**config.mk**
```make
export PLATFORM = ihp-sg13g2
export DESIGN_NAME = drv_led
export DESIGN_NICKNAME = d
export VERILOG_FILES = /design/src/rtl/drv_led.sv
export SDC_FILE = /design/constraint.sdc
export NUM_CORES = 1
export LEC_CHECK = 0
export BUFFER_PORTS_ARGS = -buffer_cell sg13g2_buf_2
export CAP_MARGIN = 10
export CORE_MARGIN = 22
export CORE_UTILIZATION = 50
export CTS_BUF_LIST = sg13g2_buf_2
export CTS_CLUSTER_DIAMETER = 80
export DETAILED_ROUTE_END_ITERATION = 10
export HOLD_SLACK_MARGIN = 0.1
export PLACE_DENSITY = 0.76
export SLEW_MARGIN = 30
export SYNTH_ARGS = -nofsm -noshare
export SYNTH_HDL_FRONTEND = slang
export SYNTH_SLANG_ARGS = --single-unit
```
**constraint.sdc**
```tcl
create_clock -name i_clk -period 3.7 [get_ports i_clk]
set_clock_uncertainty 0.1 [all_clocks]
set_input_delay 0.37 -clock i_clk [delete_from_list [all_inputs] [get_ports i_clk]]
set_output_delay 0.37 -clock i_clk [all_outputs]
set_load 0.005 [all_outputs]
```
**src/rtl/drv_led.sv**
```systemverilog
// LED pin driver: steady off/on, continuous blink and counted burst, all with PWM brightness.
// Board polarity is folded into the registered pin so the rest of the logic works in "lit" terms.
module drv_led #(
    parameter int unsigned p_scale    = 5,
    parameter string       p_mode     = "activehigh",
    parameter int unsigned p_bright_w = 4
) (
    input  logic                  i_clk,
    input  logic                  i_rst,
    input  logic                  i_cmd_valid,
    output logic                  o_cmd_ready,
    input  logic [1:0]            i_cmd_mode,
    input  logic [3:0]            i_cmd_count,
    input  logic [7:0]            i_cmd_period,
    input  logic [p_bright_w-1:0] i_cmd_bright,
    output logic                  o_drv_led,
    output logic                  o_busy,
    output logic                  o_done
);
    localparam logic lp_active_low = (p_mode == "activelow");

    typedef enum logic [1:0] {S_OFF, S_ON, S_BLINK, S_BURST} state_t;

    state_t                state_q, state_d;
    logic [p_scale-1:0]    presc_q, presc_d;
    logic [p_bright_w-1:0] pwm_q, pwm_d;
    logic [p_bright_w-1:0] bright_q, bright_d;
    logic [7:0]            period_q, period_d;
    logic [7:0]            pcnt_q, pcnt_d;
    logic [3:0]            bcnt_q, bcnt_d;
    logic                  phase_q, phase_d;
    logic                  done_q, done_d;
    logic                  led_q, led_d;

    logic       accept;
    logic       tick;
    logic       phase_end;
    logic       pwm_on;
    logic [7:0] cmd_period_eff;

    always_ff @(posedge i_clk or posedge i_rst) begin
        if (i_rst) begin
            state_q <= S_OFF;
        end else begin
            state_q <= state_d;
        end
    end

    always_ff @(posedge i_clk or posedge i_rst) begin
        if (i_rst) begin
            presc_q  <= '0;
            pwm_q    <= '0;
            bright_q <= '0;
            period_q <= '0;
            pcnt_q   <= '0;
            bcnt_q   <= '0;
            phase_q  <= 1'b0;
            done_q   <= 1'b0;
            led_q    <= lp_active_low;
        end else begin
            presc_q  <= presc_d;
            pwm_q    <= pwm_d;
            bright_q <= bright_d;
            period_q <= period_d;
            pcnt_q   <= pcnt_d;
            bcnt_q   <= bcnt_d;
            phase_q  <= phase_d;
            done_q   <= done_d;
            led_q    <= led_d;
        end
    end

    always_comb begin
        cmd_period_eff = (i_cmd_period == 8'd0) ? 8'd1 : i_cmd_period;
        tick           = (presc_q == '1);
        phase_end      = (pcnt_q <= 8'd1);

        state_d  = state_q;
        phase_d  = phase_q;
        pcnt_d   = pcnt_q;
        bcnt_d   = bcnt_q;
        period_d = period_q;
        bright_d = bright_q;
        done_d   = 1'b0;
        presc_d  = presc_q + 1'b1;
        pwm_d    = pwm_q + 1'b1;

        if (accept) begin
            presc_d  = '0;
            period_d = cmd_period_eff;
            pcnt_d   = cmd_period_eff;
            bcnt_d   = i_cmd_count;
            bright_d = i_cmd_bright;
            case (i_cmd_mode)
                2'd0: begin
                    state_d = S_OFF;
                    phase_d = 1'b0;
                end
                2'd1: begin
                    state_d = S_ON;
                    phase_d = 1'b1;
                end
                2'd2: begin
                    state_d = S_BLINK;
                    phase_d = 1'b1;
                end
                default: begin
                    // An empty burst completes on the accept edge itself.
                    if (i_cmd_count == 4'd0) begin
                        state_d = S_OFF;
                        phase_d = 1'b0;
                        done_d  = 1'b1;
                    end else begin
                        state_d = S_BURST;
                        phase_d = 1'b1;
                    end
                end
            endcase
        end else if (tick && (state_q == S_BLINK || state_q == S_BURST)) begin
            if (phase_end) begin
                pcnt_d = period_q;
                if (state_q == S_BLINK) begin
                    phase_d = ~phase_q;
                end else if (phase_q) begin
                    phase_d = 1'b0;
                end else if (bcnt_q <= 4'd1) begin
                    state_d = S_OFF;
                    bcnt_d  = '0;
                    done_d  = 1'b1;
                end else begin
                    bcnt_d  = bcnt_q - 1'b1;
                    phase_d = 1'b1;
                end
            end else begin
                pcnt_d = pcnt_q - 1'b1;
            end
        end
    end

    always_comb begin
        o_cmd_ready = (state_q != S_BURST);
        o_busy      = (state_q == S_BURST);
        accept      = i_cmd_valid & o_cmd_ready;
        pwm_on      = (bright_q == '1) | (pwm_q < bright_q);
        led_d       = (phase_q & pwm_on) ^ lp_active_low;
        o_done      = done_q;
        o_drv_led   = led_q;
    end

endmodule

```
### Yosys cells after proc, flatten, opt, wreduce, memory -nomap -nowiden

Cells that the tools add are included.

| word-level totals | value |
|---|---|
| output and inout port bits | 4 |
| logic and storage cells | 78 |
| bits in registers | 38 |

| operators by class | value |
|---|---|
| order comparisons | 3 |
| multiplexer cells | 35 |
| equality and inequality tests | 9 |
| reduce and logical (&&, ||, !) cells | 13 |
| add/subtract/negate cells | 4 |
| bitwise logic cells | 4 |

Operator list:

| operator | count |
|---|---|
| 8-bit two-way mux | 4 |
| 4-bit two-way mux | 6 |
| 1-bit two-way mux | 15 |
| 2-bit two-way mux | 7 |
| 8-bit by 1-bit <= comparator with 1-bit output (second input constant) | 1 |
| 8-bit zero test | 1 |
| 8-bit by 1-bit subtractor with 8-bit output (second input constant) | 1 |
| 2-bit equality test (second input constant) | 3 |
| 2-bit one-hot mux with 3 select lines | 1 |
| 2-bit nonzero test | 3 |
| 5-bit by 1-bit adder with 5-bit output (second input constant) | 1 |
| 5-bit equality test (second input constant) | 1 |
| 5-bit two-way mux | 1 |
| 5-bit AND reduction | 1 |
| 4-bit by 1-bit adder with 4-bit output (second input constant) | 1 |
| 4-bit equality test (second input constant) | 1 |
| 4-bit by 1-bit <= comparator with 1-bit output (second input constant) | 1 |
| 4-bit zero test | 1 |
| 4-bit less-than comparator | 1 |
| 2-bit != test (second input constant) | 2 |
| 4-bit AND reduction | 1 |
| 4-bit by 1-bit subtractor with 4-bit output (second input constant) | 1 |
| 3-bit OR reduction | 1 |
| 1-bit bitwise AND | 2 |
| 10 further kinds | 10 |

### Depth between registers and ports, before layout

Gate-level depths: netlist (run 1).

| logic depth | value |
|---|---|
| word-level depth | 7 |
| gate-level depth with buffers | 7 |
| gate-level depth less buffers | 5 |

### Worst setup path after synthesis (run 1)

Ideal clock, no wire load.

| timing path | value |
|---|---|
| path kind | reg2reg |
| start | reg presc_q[0] |
| end | reg phase_q |
| required time | 3.478 ns |
| cell stages (with the launch flop) | 7 |
| arrival time | 1.033 ns |
| path slack | 2.445 ns |
| buffers on the path | 1 |
| cell sequence | dfrbpq_1 and4_1 buf_2 nand4_1 nor2_1 mux2_1 mux2_1 |

| on the way | value |
|---|---|
| longest elaborated chain between the ends | 4 |

RTL lines:

| item | RTL line | source |
|---|---|---|
| start: declaration | 25 | `logic [p_scale-1:0] presc_q, presc_d;` |
| start signal: assignment | 61 | `presc_q <= presc_d;` |
| 5-bit equality test | 75 | `tick = (presc_q == '1);` |
| 1-bit logical AND | 119 | `end else if (tick && (state_q == S_BLINK \|\| state_q == S_BURST)) begin` |
| 2-bit nonzero test (no line) | - |  |
| 2-bit AND reduction (no line) | - |  |
| end signal: assignment | 67 | `phase_q <= phase_d;` |
| end: declaration | 31 | `logic phase_q, phase_d;` |

Every way passes these cells.
A chain may end at the register's enable or synchronous reset.

### Worst setup path in the final report (run 1)

| timing path | value |
|---|---|
| start | reg state_q[1] |
| end | reg pcnt_q[4] |

| on the way | value |
|---|---|
| longest elaborated chain between the ends | 4 |
| elaborated cells between the ends (all ways) | 8 |

RTL lines:

| item | RTL line | source |
|---|---|---|
| start: declaration | 24 | `state_t state_q, state_d;` |
| start signal: assignment | 45 | `state_q <= state_d;` |
| 2-bit equality test | 119 |  |
| 1-bit logical OR | 119 |  |
| 1-bit logical AND | 119 |  |
| 2-bit nonzero test (no line) | - |  |
| end signal: assignment | 65 | `pcnt_q <= pcnt_d;` |
| end: declaration | 29 | `logic [7:0] pcnt_q, pcnt_d;` |

Parallel ways exist; a longest one is shown, timed or not.

==> results.json, run 1 <==
{
  "grt_antenna_before_repair": 0,
  "final_cells": 255,
  "hpwl_mm": 4.72,
  "syn_inst": 216,
  "syn_to_final_growth_pct": 8.86,
  "max-clock-path-buffers": 2,
  "clkPwrFrac_pct": 15.0,
  "yosysWarnings": 1,
  "critPathArrivalTime_ns": 1.49,
  "synth.avg_cell_area_um2": 16.6,
  "cts_tree": "built",
  "setup_viol": 0,
  "ys_seq_area_share_pct": 51.9,
  "synth_fp_nets": 237,
  "p_int_mw": 0.717,
  "synthSimpleGateAreaFrac_pct": 22.8,
  "drt_wl_total_mm": 5.94,
  "synth_area_um2": 3590,
  "drt-pass1-iter-count": 4,
  "core_um2": 7030,
  "ys_top_cells_by_area": "dfrbpq_1 52%, o21ai_1 6.1%, nand2_1 4.9%, mux2_1 4.6%, nand3_1 4.0%",
  "place_inst": 244,
  "startpoint_type": "register",
  "endpoint_kind": "register",
  "num_rows": 22,
  "routedWlPerCell_um": 23.3,
  "routabilityCongestion": 0.497,
  "grt_pass1_vias": 1626,
  "io_buffers": 24,
  "htreeDepth": 3,
  "via_count": 1616,
  "die-height_um": 129,
  "drv_slew": 0,
  "drtAntennaViolNets": 0,
  "r2r-start": "state_q[1]",
  "final_common_cell": "dfrbpq_1",
  "die_w_um": 129,
  "worstReg2RegEnd": "pcnt_q[4]",
  "fmax_ghz": 0.686,
  "p_seq_share_pct": 72.6,
  "fin_crit_sh_pct": 39.4,
  "timing.setup.tns_ns": 0,
  "ys_types": 31,
  "die-area_um2": 16600,
  "switching_power_mw": 0.176,
  "leakage_nw": 209,
  "overflow": 0,
  "drv_fanout": 0,
  "start_util_pct": 51.0,
  "grtUsageTotal_pct": 5.38,
  "io_pins": 25,
  "timing_worst_setup_path_type": "register to register",
  "critPathRequiredTime_ns": 3.73,
  "synth_xor_area_share_pct": 2.83,
  "first_iter_violations": 55,
  "finalNetCount": 276,
  "min-delay-start": "i_cmd_count[3]",
  "taps": 0,
  "ctsResizeCount": 0,
  "cp_max_fo": 7,
  "final_cell_mix": "38 x dfrbpq_1, 33 x buf_2, 24 x nand2_1, 24 x o21ai_1, 22 x inv_1",
  "root_buffer": "buf_2",
  "yosysTopAreaCellShare_pct": 51.9,
  "clk_pin_slew_ns": 0.06,
  "reg2reg_depth": 7,
  "swShare_pct": 19.7,
  "vdd_drop_max_uv": 1450,
  "relSlewSlack_pct": 88.2,
  "outcome": "finished, final reports clean",
  "worst_pin_slew_ns": 0.296,
  "fin_crit_ns": 1.46,
  "drv_cap": 0,
  "synth_comb_area_leader": "simple AND/OR/NAND/NOR gates",
  "min_to": "bcnt_q[3]",
  "yosysTopAreaCell": "dfrbpq_1",
  "drc": 0,
  "hold_viol": 0,
  "ys_seq_elements": 38,
  "grt_max_degree": 9,
  "diodes": 0,
  "vias_per_cell": 6.34,
  "combPwrFrac_pct": 12.4,
  "cts_sinks": 38,
  "synth_mux_area_share_pct": 4.55,
  "cts_buffers": 9,
  "power.density_nw_per_um2": 229,
  "rsz0062_at_grt": "no",
  "hold_path_class": "input port to register",
  "rrSetupSlack_ns": 2.24,
  "drive_gt1_share_pct": 14.9,
  "hold_depth": 3,
  "num-fill-cells": 401,
  "cts_hold_buf": 0,
  "clock_latency_ns": 0.24,
  "grt_pass1_wl_mm": 9.58,
  "cts_setup_buffers": 0,
  "synth-compound-area-share_pct": 12.4
}
## stage by stage
stage	total power [mW]	setup WS [ns]	hold slack (ns)	utilization [%]	instance area (um2)
after global placement	0.765	2.32	0.185	54.2	3810
after floorplan	0.730	2.36	0.170	-	3590
after CTS	0.898	2.25	0.181	55.6	3900
after global routing	0.928	2.10	0.159	55.6	3900
final	0.893	2.24	0.195	55.6	3900
after detailed placement	0.767	2.28	0.189	54.2	3810
## cell usage after synthesis, drive strengths merged
cell,number
or2,3
and3,1
a22oi,7
and4,2
mux2,9
buf,9
dfrbpq,38
nand3,16
nor4,5
nor2b,2
nand2,24
xnor2,4
inv,20
nand3b,1
o21ai,24
a21oi,9
nand2b,4
nor2,13
nor3,6
nand4,4
or4,2
or3,2
and2,3
a21o,2
a221oi,3
xor2,3
## state kept, by name, summed over array words and instances, names as in the netlist
| register | flops |
|---|---|
| state_q | 2 |
| phase_q | 1 |
| period_q | 8 |
| pcnt_q | 8 |
| o_drv_led | 1 |
| presc_q | 5 |
| pwm_q | 4 |
| bright_q | 4 |
| o_done | 1 |
| bcnt_q | 4 |
## layer usage
metal / GRT usage [%] / wire, um / vias up
Metal1: - / - / 857
Metal2: 12.9 / 2850 / 715
Metal3: 9.08 / 2870 / 41
Metal4: 0 / 195 / 3
Metal5: 0 / 17 / -
## final cells by class
cell class | instances | area, um2 | area share, %
clock buffers | 9 | 81.6 | 2.09
clock inverters | 2 | 10.9 | 0.279
inverters | 20 | 109 | 2.79
multi-input cells | 149 | 1530 | 39.1
flip-flops and latches | 38 | 1860 | 47.7
repair buffers | 37 | 312 | 8.00
## cells by family after synthesis
| group | count (synthesis) |
|---|---|
| and+or+nand+nor | 88 |
| AOI/OAI and AO/OA | 45 |
| DFF | 38 |
| buffers and inverters | 29 |
| muxes | 9 |
| xor gates and xnor gates | 7 |
## critical path, cell delays in order, from the launching register on
cell and delay (ns):
dfrbpq_1 0.25, nand2_1 0.18, nand2_1 0.14, buf_1 0.18, buf_1 0.19, nand4_1 0.13
a22oi_1 0.10, a21o_1 0.08
## how the worst max path moves through the flow
stage | startpoint | endpoint | slack [ns] | depth (start not counted)
finish | state_q[1] | pcnt_q[4] | 2.24 | 7
global route | state_q[1] | pcnt_q[4] | 2.10 | 7
CTS | state_q[1] | pcnt_q[4] | 2.25 | 7
detailed placement | state_q[1] | pcnt_q[4] | 2.28 | 7
global placement | state_q[1] | pcnt_q[4] | 2.32 | 7
floorplan | i_rst | bcnt_q[0] | 2.36 | 1
## power groups by stage
| stage | logic [mW] | clock network (mW) | registers, mW |
|---|---|---|---|
| 6_report | 0.111 | 0.134 | 0.649 |
| 5_1_grt | 0.123 | 0.152 | 0.653 |
| 4_1_cts | 0.110 | 0.138 | 0.649 |
| 3_5_place_dp | 0.109 | 0 | 0.657 |
| 3_3_place_gp | 0.109 | 0 | 0.655 |
| 2_1_floorplan | 0.0837 | 0 | 0.646 |
No activity file was read; power rests on OpenSTA's default activity.
==> run 2: changes to the inputs <==
PLACE_DENSITY = 0.79   (was 0.76)
clock period = 1.25 ns   (was 3.7 ns; I/O delays follow)
==> results.json, run 2 (synthesis results as in run 1) <==
{
  "outcome": "finished, final reports clean",
  "grt_antenna_before_repair": 0,
  "drv_fanout": 0,
  "clock_latency_ns": 0.26,
  "endpoint_kind": "register",
  "worst_pin_slew_ns": 0.238,
  "critPathArrivalTime_ns": 1.25,
  "final_cell_mix": "35 x buf_2, 33 x dfrbpq_1, 24 x o21ai_1, 23 x nand2_1, 23 x buf_1",
  "cp_max_fo": 5,
  "die_w_um": 129,
  "critical-path-max-stage-delay_ns": 0.28,
  "p_seq_share_pct": 69.6,
  "critPathRequiredTime_ns": 1.28,
  "finalNetCount": 311,
  "grt_pass1_wl_mm": 10.3,
  "hpwl_mm": 4.73,
  "num-fill-cells": 352,
  "dpl_cell_area_um2": 3940,
  "vias_per_cell": 6.08,
  "drtAntennaViolNets": 0,
  "root_buffer": "buf_2",
  "drv_slew": 0,
  "ff_latch_area_um2": 1870,
  "syn_to_final_growth_pct": 22.4,
  "clk_pin_slew_ns": 0.07,
  "hold_viol": 0,
  "grt_pass1_vias": 1747,
  "setup_viol": 0,
  "combPwrFrac_pct": 15.6,
  "start_util_pct": 51.0,
  "r2r-start": "pcnt_q[4]",
  "cts_buffers": 9,
  "final_area_um2": 4390,
  "relSlewSlack_pct": 90.5,
  "multi_input_area_um2": 1550,
  "drc": 0,
  "fmax_ghz": 0.820,
  "routabilityCongestion": 0.510,
  "io_pins": 25,
  "worst_path_max_delay_cell": "or4_1",
  "swShare_pct": 20.2,
  "via_count": 1763,
  "drive_gt1_share_pct": 18.3,
  "num_rows": 22,
  "worst-path-buf-inv": 0,
  "die-area_um2": 16600,
  "routedWlPerCell_um": 22.7,
  "vdd_drop_max_uv": 4370,
  "hold_path_class": "input port to register",
  "leakage_nw": 193,
  "startpoint_type": "register",
  "fin_crit_ns": 1.22,
  "drt-pass1-iter-count": 4,
  "cts_tree": "built",
  "cp_top_family": "simple AND/OR/NAND/NOR gates",
  "power.density_nw_per_um2": 625,
  "first_iter_violations": 78,
  "p_int_mw": 2.19,
  "fin_crit_sh_pct": 97.6,
  "timing_worst_setup_path_type": "register to register",
  "cts_sinks": 38,
  "rsz0062_at_grt": "yes",
  "core_um2": 7030,
  "drt_wl_total_mm": 6.58,
  "grt_max_degree": 9,
  "crit_path_cell_trace": "nor3_2 > nand3_1 > or4_1 > or3_1 > a22oi_1",
  "max-clock-path-buffers": 2,
  "die-height_um": 129,
  "startpoint": "pcnt_q[4]",
  "final_common_cell": "buf_2",
  "min-delay-start": "i_cmd_valid",
  "hold_ws_ns": 0.132,
  "switching_power_mw": 0.553,
  "htreeDepth": 3,
  "grtUsageTotal_pct": 5.80,
  "drv_cap": 0,
  "taps": 0,
  "reg.largest.list": "pcnt_q x8, period_q x8, presc_q x5",
  "diodes": 0,
  "clkPwrFrac_pct": 14.8,
  "io_buffers": 24,
  "overflow": 0
}
[run 2: cell count changes in the layout (fill, tap and decap cells not counted), moves of 4 or more]
cell	change
buf_1	+10
buf_4	+4
dfrbpq_1	-5
dfrbpq_2	+5
dlygate4sd3_1	+19
[run 2: timing repair]
item / 4_1_cts / 5_1_grt
endpoints found under the setup margin: 0 / 22
hold endpoints to repair: 31 / 0
hold buffers: 19 / 0
resized for setup: 0 / 9
setup buffers: 0 / 3
[run 2: path summary, 6_finish.rpt]
kind                            slack, ns     endpoint  cells after the start
worst max-delay path                 0.03    bcnt_q[0]                      5
worst min-delay path                 0.13    pcnt_q[0]                      4
worst max register to register       0.03    bcnt_q[0]                      5
worst min register to register       0.21  period_q[7]                      2
max in group asynchronous            0.26  bright_q[2]                      5
min in group asynchronous            0.45    pcnt_q[7]                      3
[run 2: layer usage]
| layer | up-vias | wire, um | track usage, % |
|---|---|---|---|
| Metal4 | 0 | 291 | 0 |
| Metal5 | - | 0 | 0 |
| Metal1 | 928 | - | - |
| Metal3 | 62 | 2860 | 9.21 |
| Metal2 | 773 | 3430 | 14.7 |
[run 2: power groups by stage]
stage | combinational [mW] | sequential [mW] | clock [mW]
2_1_floorplan | 0.248 | 1.91 | 0
3_3_place_gp | 0.370 | 1.92 | 0
3_5_place_dp | 0.376 | 1.92 | 0
4_1_cts | 0.413 | 1.90 | 0.414
5_1_grt | 0.469 | 1.92 | 0.455
6_report | 0.427 | 1.91 | 0.406
[run 2: worst reg2reg max path: stages, from the launching register on]
cell	delay [ns]
dfrbpq_2	0.21
nor3_2	0.11
nand3_1	0.18
or4_1	0.28
or3_1	0.15
a22oi_1	0.07
[run 2: final cells by class]
class / count / share of cell area (%)
flip-flops and latches: 38 / 42.6
inverters: 20 / 2.48
clock inverters: 2 / 0.248
repair buffers: 72 / 17.6
clock buffers: 9 / 1.86
multi-input cells: 149 / 35.2
[run 2: per-stage QoR]
stage	instances	setup WS [ns]	setup TNS (ns)	util [%]	power, mW
3_5_place_dp	257	0.0134	0	56.0	2.30
2_1_floorplan	216	0.0205	0	-	2.16
4_1_cts	287	0.0181	0	61.8	2.73
5_1_grt	290	-0.0264	-0.0462	62.5	2.85
6_report	290	0.0299	0	62.5	2.74
3_3_place_gp	257	0.0482	0	56.0	2.29
==> run 3: changes to the inputs <==
clock period = 1.07 ns   (was 1.25 ns; I/O delays follow)
==> results.json, run 3 (synthesis results as in run 1) <==
{
  "outcome": "finished with violations",
  "violations": "setup timing",
  "leakage_nw": 174,
  "drtAntennaViolNets": 0,
  "hpwl_mm": 4.92,
  "die_w_um": 129,
  "drv_slew": 0,
  "cts_sinks": 38,
  "fmax_ghz": 0.800,
  "clock_latency_ns": 0.25,
  "metal4_length_um": 493,
  "drv_fanout": 0,
  "num-fill-cells": 327,
  "syn_to_final_growth_pct": 33.4,
  "io_buffers": 24,
  "layout_setup_ws_ns": -0.181,
  "cpMostUsedCell": "and4_2",
  "cts_tree": "built",
  "critical-path-max-stage-delay_ns": 0.22,
  "drt_wl_total_mm": 7.15,
  "grt_antenna_before_repair": 0,
  "critPathRequiredTime_ns": 1.09,
  "taps": 0,
  "timing_worst_setup_path_type": "register to register",
  "grt_max_degree": 9,
  "drt-pass1-iter-count": 4,
  "wl_metal2_mm": 3.66,
  "io_pins": 25,
  "core_um2": 7030,
  "critPathArrivalTime_ns": 1.27,
  "power_mw": 3.38,
  "reg2reg_depth": 6,
  "r2r-start": "presc_q[3]",
  "max-clock-path-buffers": 2,
  "rsz0062_at_grt": "yes",
  "vias_per_cell": 5.90,
  "path_depth": 6,
  "reg.largest.list": "pcnt_q x8, period_q x8, presc_q x5",
  "ff_latch_area_um2": 1870,
  "routabilityCongestion": 0.521,
  "drv_cap": 0,
  "overflow": 0,
  "power.density_nw_per_um2": 708,
  "num_rows": 22,
  "grtUsageTotal_pct": 6.34,
  "dp_slack_ns": -0.166,
  "root_buffer": "buf_2",
  "worst_path_max_delay_cell": "and4_2",
  "endpoint_kind": "register",
  "cts_buffers": 9,
  "cp_max_fo": 5,
  "grt_pass1_wl_mm": 11.5,
  "hold_path_class": "input port to register",
  "routedWlPerCell_um": 21.8,
  "diodes": 0,
  "via_count": 1934,
  "final_common_cell": "buf_1",
  "finalNetCount": 344,
  "cp_top_family": "simple AND/OR/NAND/NOR gates",
  "drc": 0,
  "clk_pin_slew_ns": 0.07,
  "final_cell_mix": "48 x buf_1, 46 x buf_2, 31 x dfrbpq_1, 24 x o21ai_1",
  "worst-path-buf-inv": 1,
  "cp-endpoint": "pcnt_q[4]",
  "htreeDepth": 3,
  "multi_input_area_um2": 1580,
  "min-delay-start": "i_cmd_period[5]",
  "start_util_pct": 51.0,
  "worst_pin_slew_ns": 0.229,
  "first_iter_violations": 157,
  "startpoint": "presc_q[3]",
  "fin_crit_ns": 1.25,
  "relSlewSlack_pct": 90.9,
  "fin_crit_sh_pct": 117,
  "vdd_drop_max_uv": 6330,
  "drive_gt1_share_pct": 23.8,
  "grt_pass1_vias": 1928,
  "rrSetupSlack_ns": -0.18,
  "setup_viol": 16,
  "hold_viol": 0,
  "die-area_um2": 16600,
  "crit_path_cell_trace": "and4_2 > buf_1 > and4_2 > nand4_1 > a22oi_1 > a21o_1",
  "worstReg2RegEnd": "pcnt_q[4]",
  "wl_metal3_mm": 2.94,
  "die-height_um": 129,
  "startpoint_type": "register"
}
-- run 3: cell types whose count changed in the layout (fill, tap and decap cells not counted), sizes merged --
cell,delta
buf,+37
dlygate4sd3,+1
-- run 3: power breakdown --
part	internal [mW]	total, mW	switching (mW)
Sequential	2.14	2.23	0.0854
Combinational	0.286	0.577	0.291
Clock	0.260	0.580	0.320
Total	2.69	3.38	0.696
-- run 3: per-stage QoR --
step | hold slack [ns] | utilization, % | instances | setup TNS (ns) | instance area [um2]
floorplan | 0.103 | - | 216 | -0.495 | 3620
global placement | 0.181 | 58.5 | 277 | -1.19 | 4110
detailed placement | 0.185 | 58.5 | 277 | -1.39 | 4110
CTS | 0.127 | 66.7 | 318 | -1.41 | 4680
global route | 0.123 | 68.1 | 328 | -2.91 | 4780
finish | 0.148 | 68.1 | 328 | -1.86 | 4780
-- run 3: what timing repair did --
action                                  CTS  global route
hold endpoints to repair                 34             0
gates resized for setup                  18             6
pin swaps                                23            11
endpoints found under the setup margin   23            25
hold buffers                             20             0
setup buffers                             5            11
-- run 3: area by class of cell --
type / count / share of cell area, %
Clock buffer: 14 / 2.66
Timing Repair Buffer: 105 / 22.5
Clock inverter: 2 / 0.228
Inverter: 20 / 2.31
Sequential cell: 38 / 39.2
Multi-Input combinational cell: 149 / 33.1
-- run 3: layer usage --
layer | part of all wire [%] | GRT usage, % | up-vias
Metal3 | 41 | 9.25 | 85
Metal5 | 0.77 | 0 | -
Metal4 | 6.9 | 0.205 | 5
Metal1 | - | - | 1003
Metal2 | 51 | 16.9 | 841
-- run 3: worst min path at each step --
stage	end	slack [ns]	cells after the start
after global placement	bcnt_q[3]	0.18	3
final	pcnt_q[0]	0.15	5
after floorplan	bcnt_q[3]	0.10	2
after detailed placement	bcnt_q[3]	0.18	3
after global routing	pcnt_q[0]	0.12	5
after CTS	pcnt_q[0]	0.13	5
-- run 3: worst register-to-register path, stage delays in order, from the launching register on --
cell      delay (ns)
dfrbpq_1        0.20
and4_2          0.22
buf_1           0.09
and4_2          0.22
nand4_1         0.11
a22oi_1         0.10
a21o_1          0.10
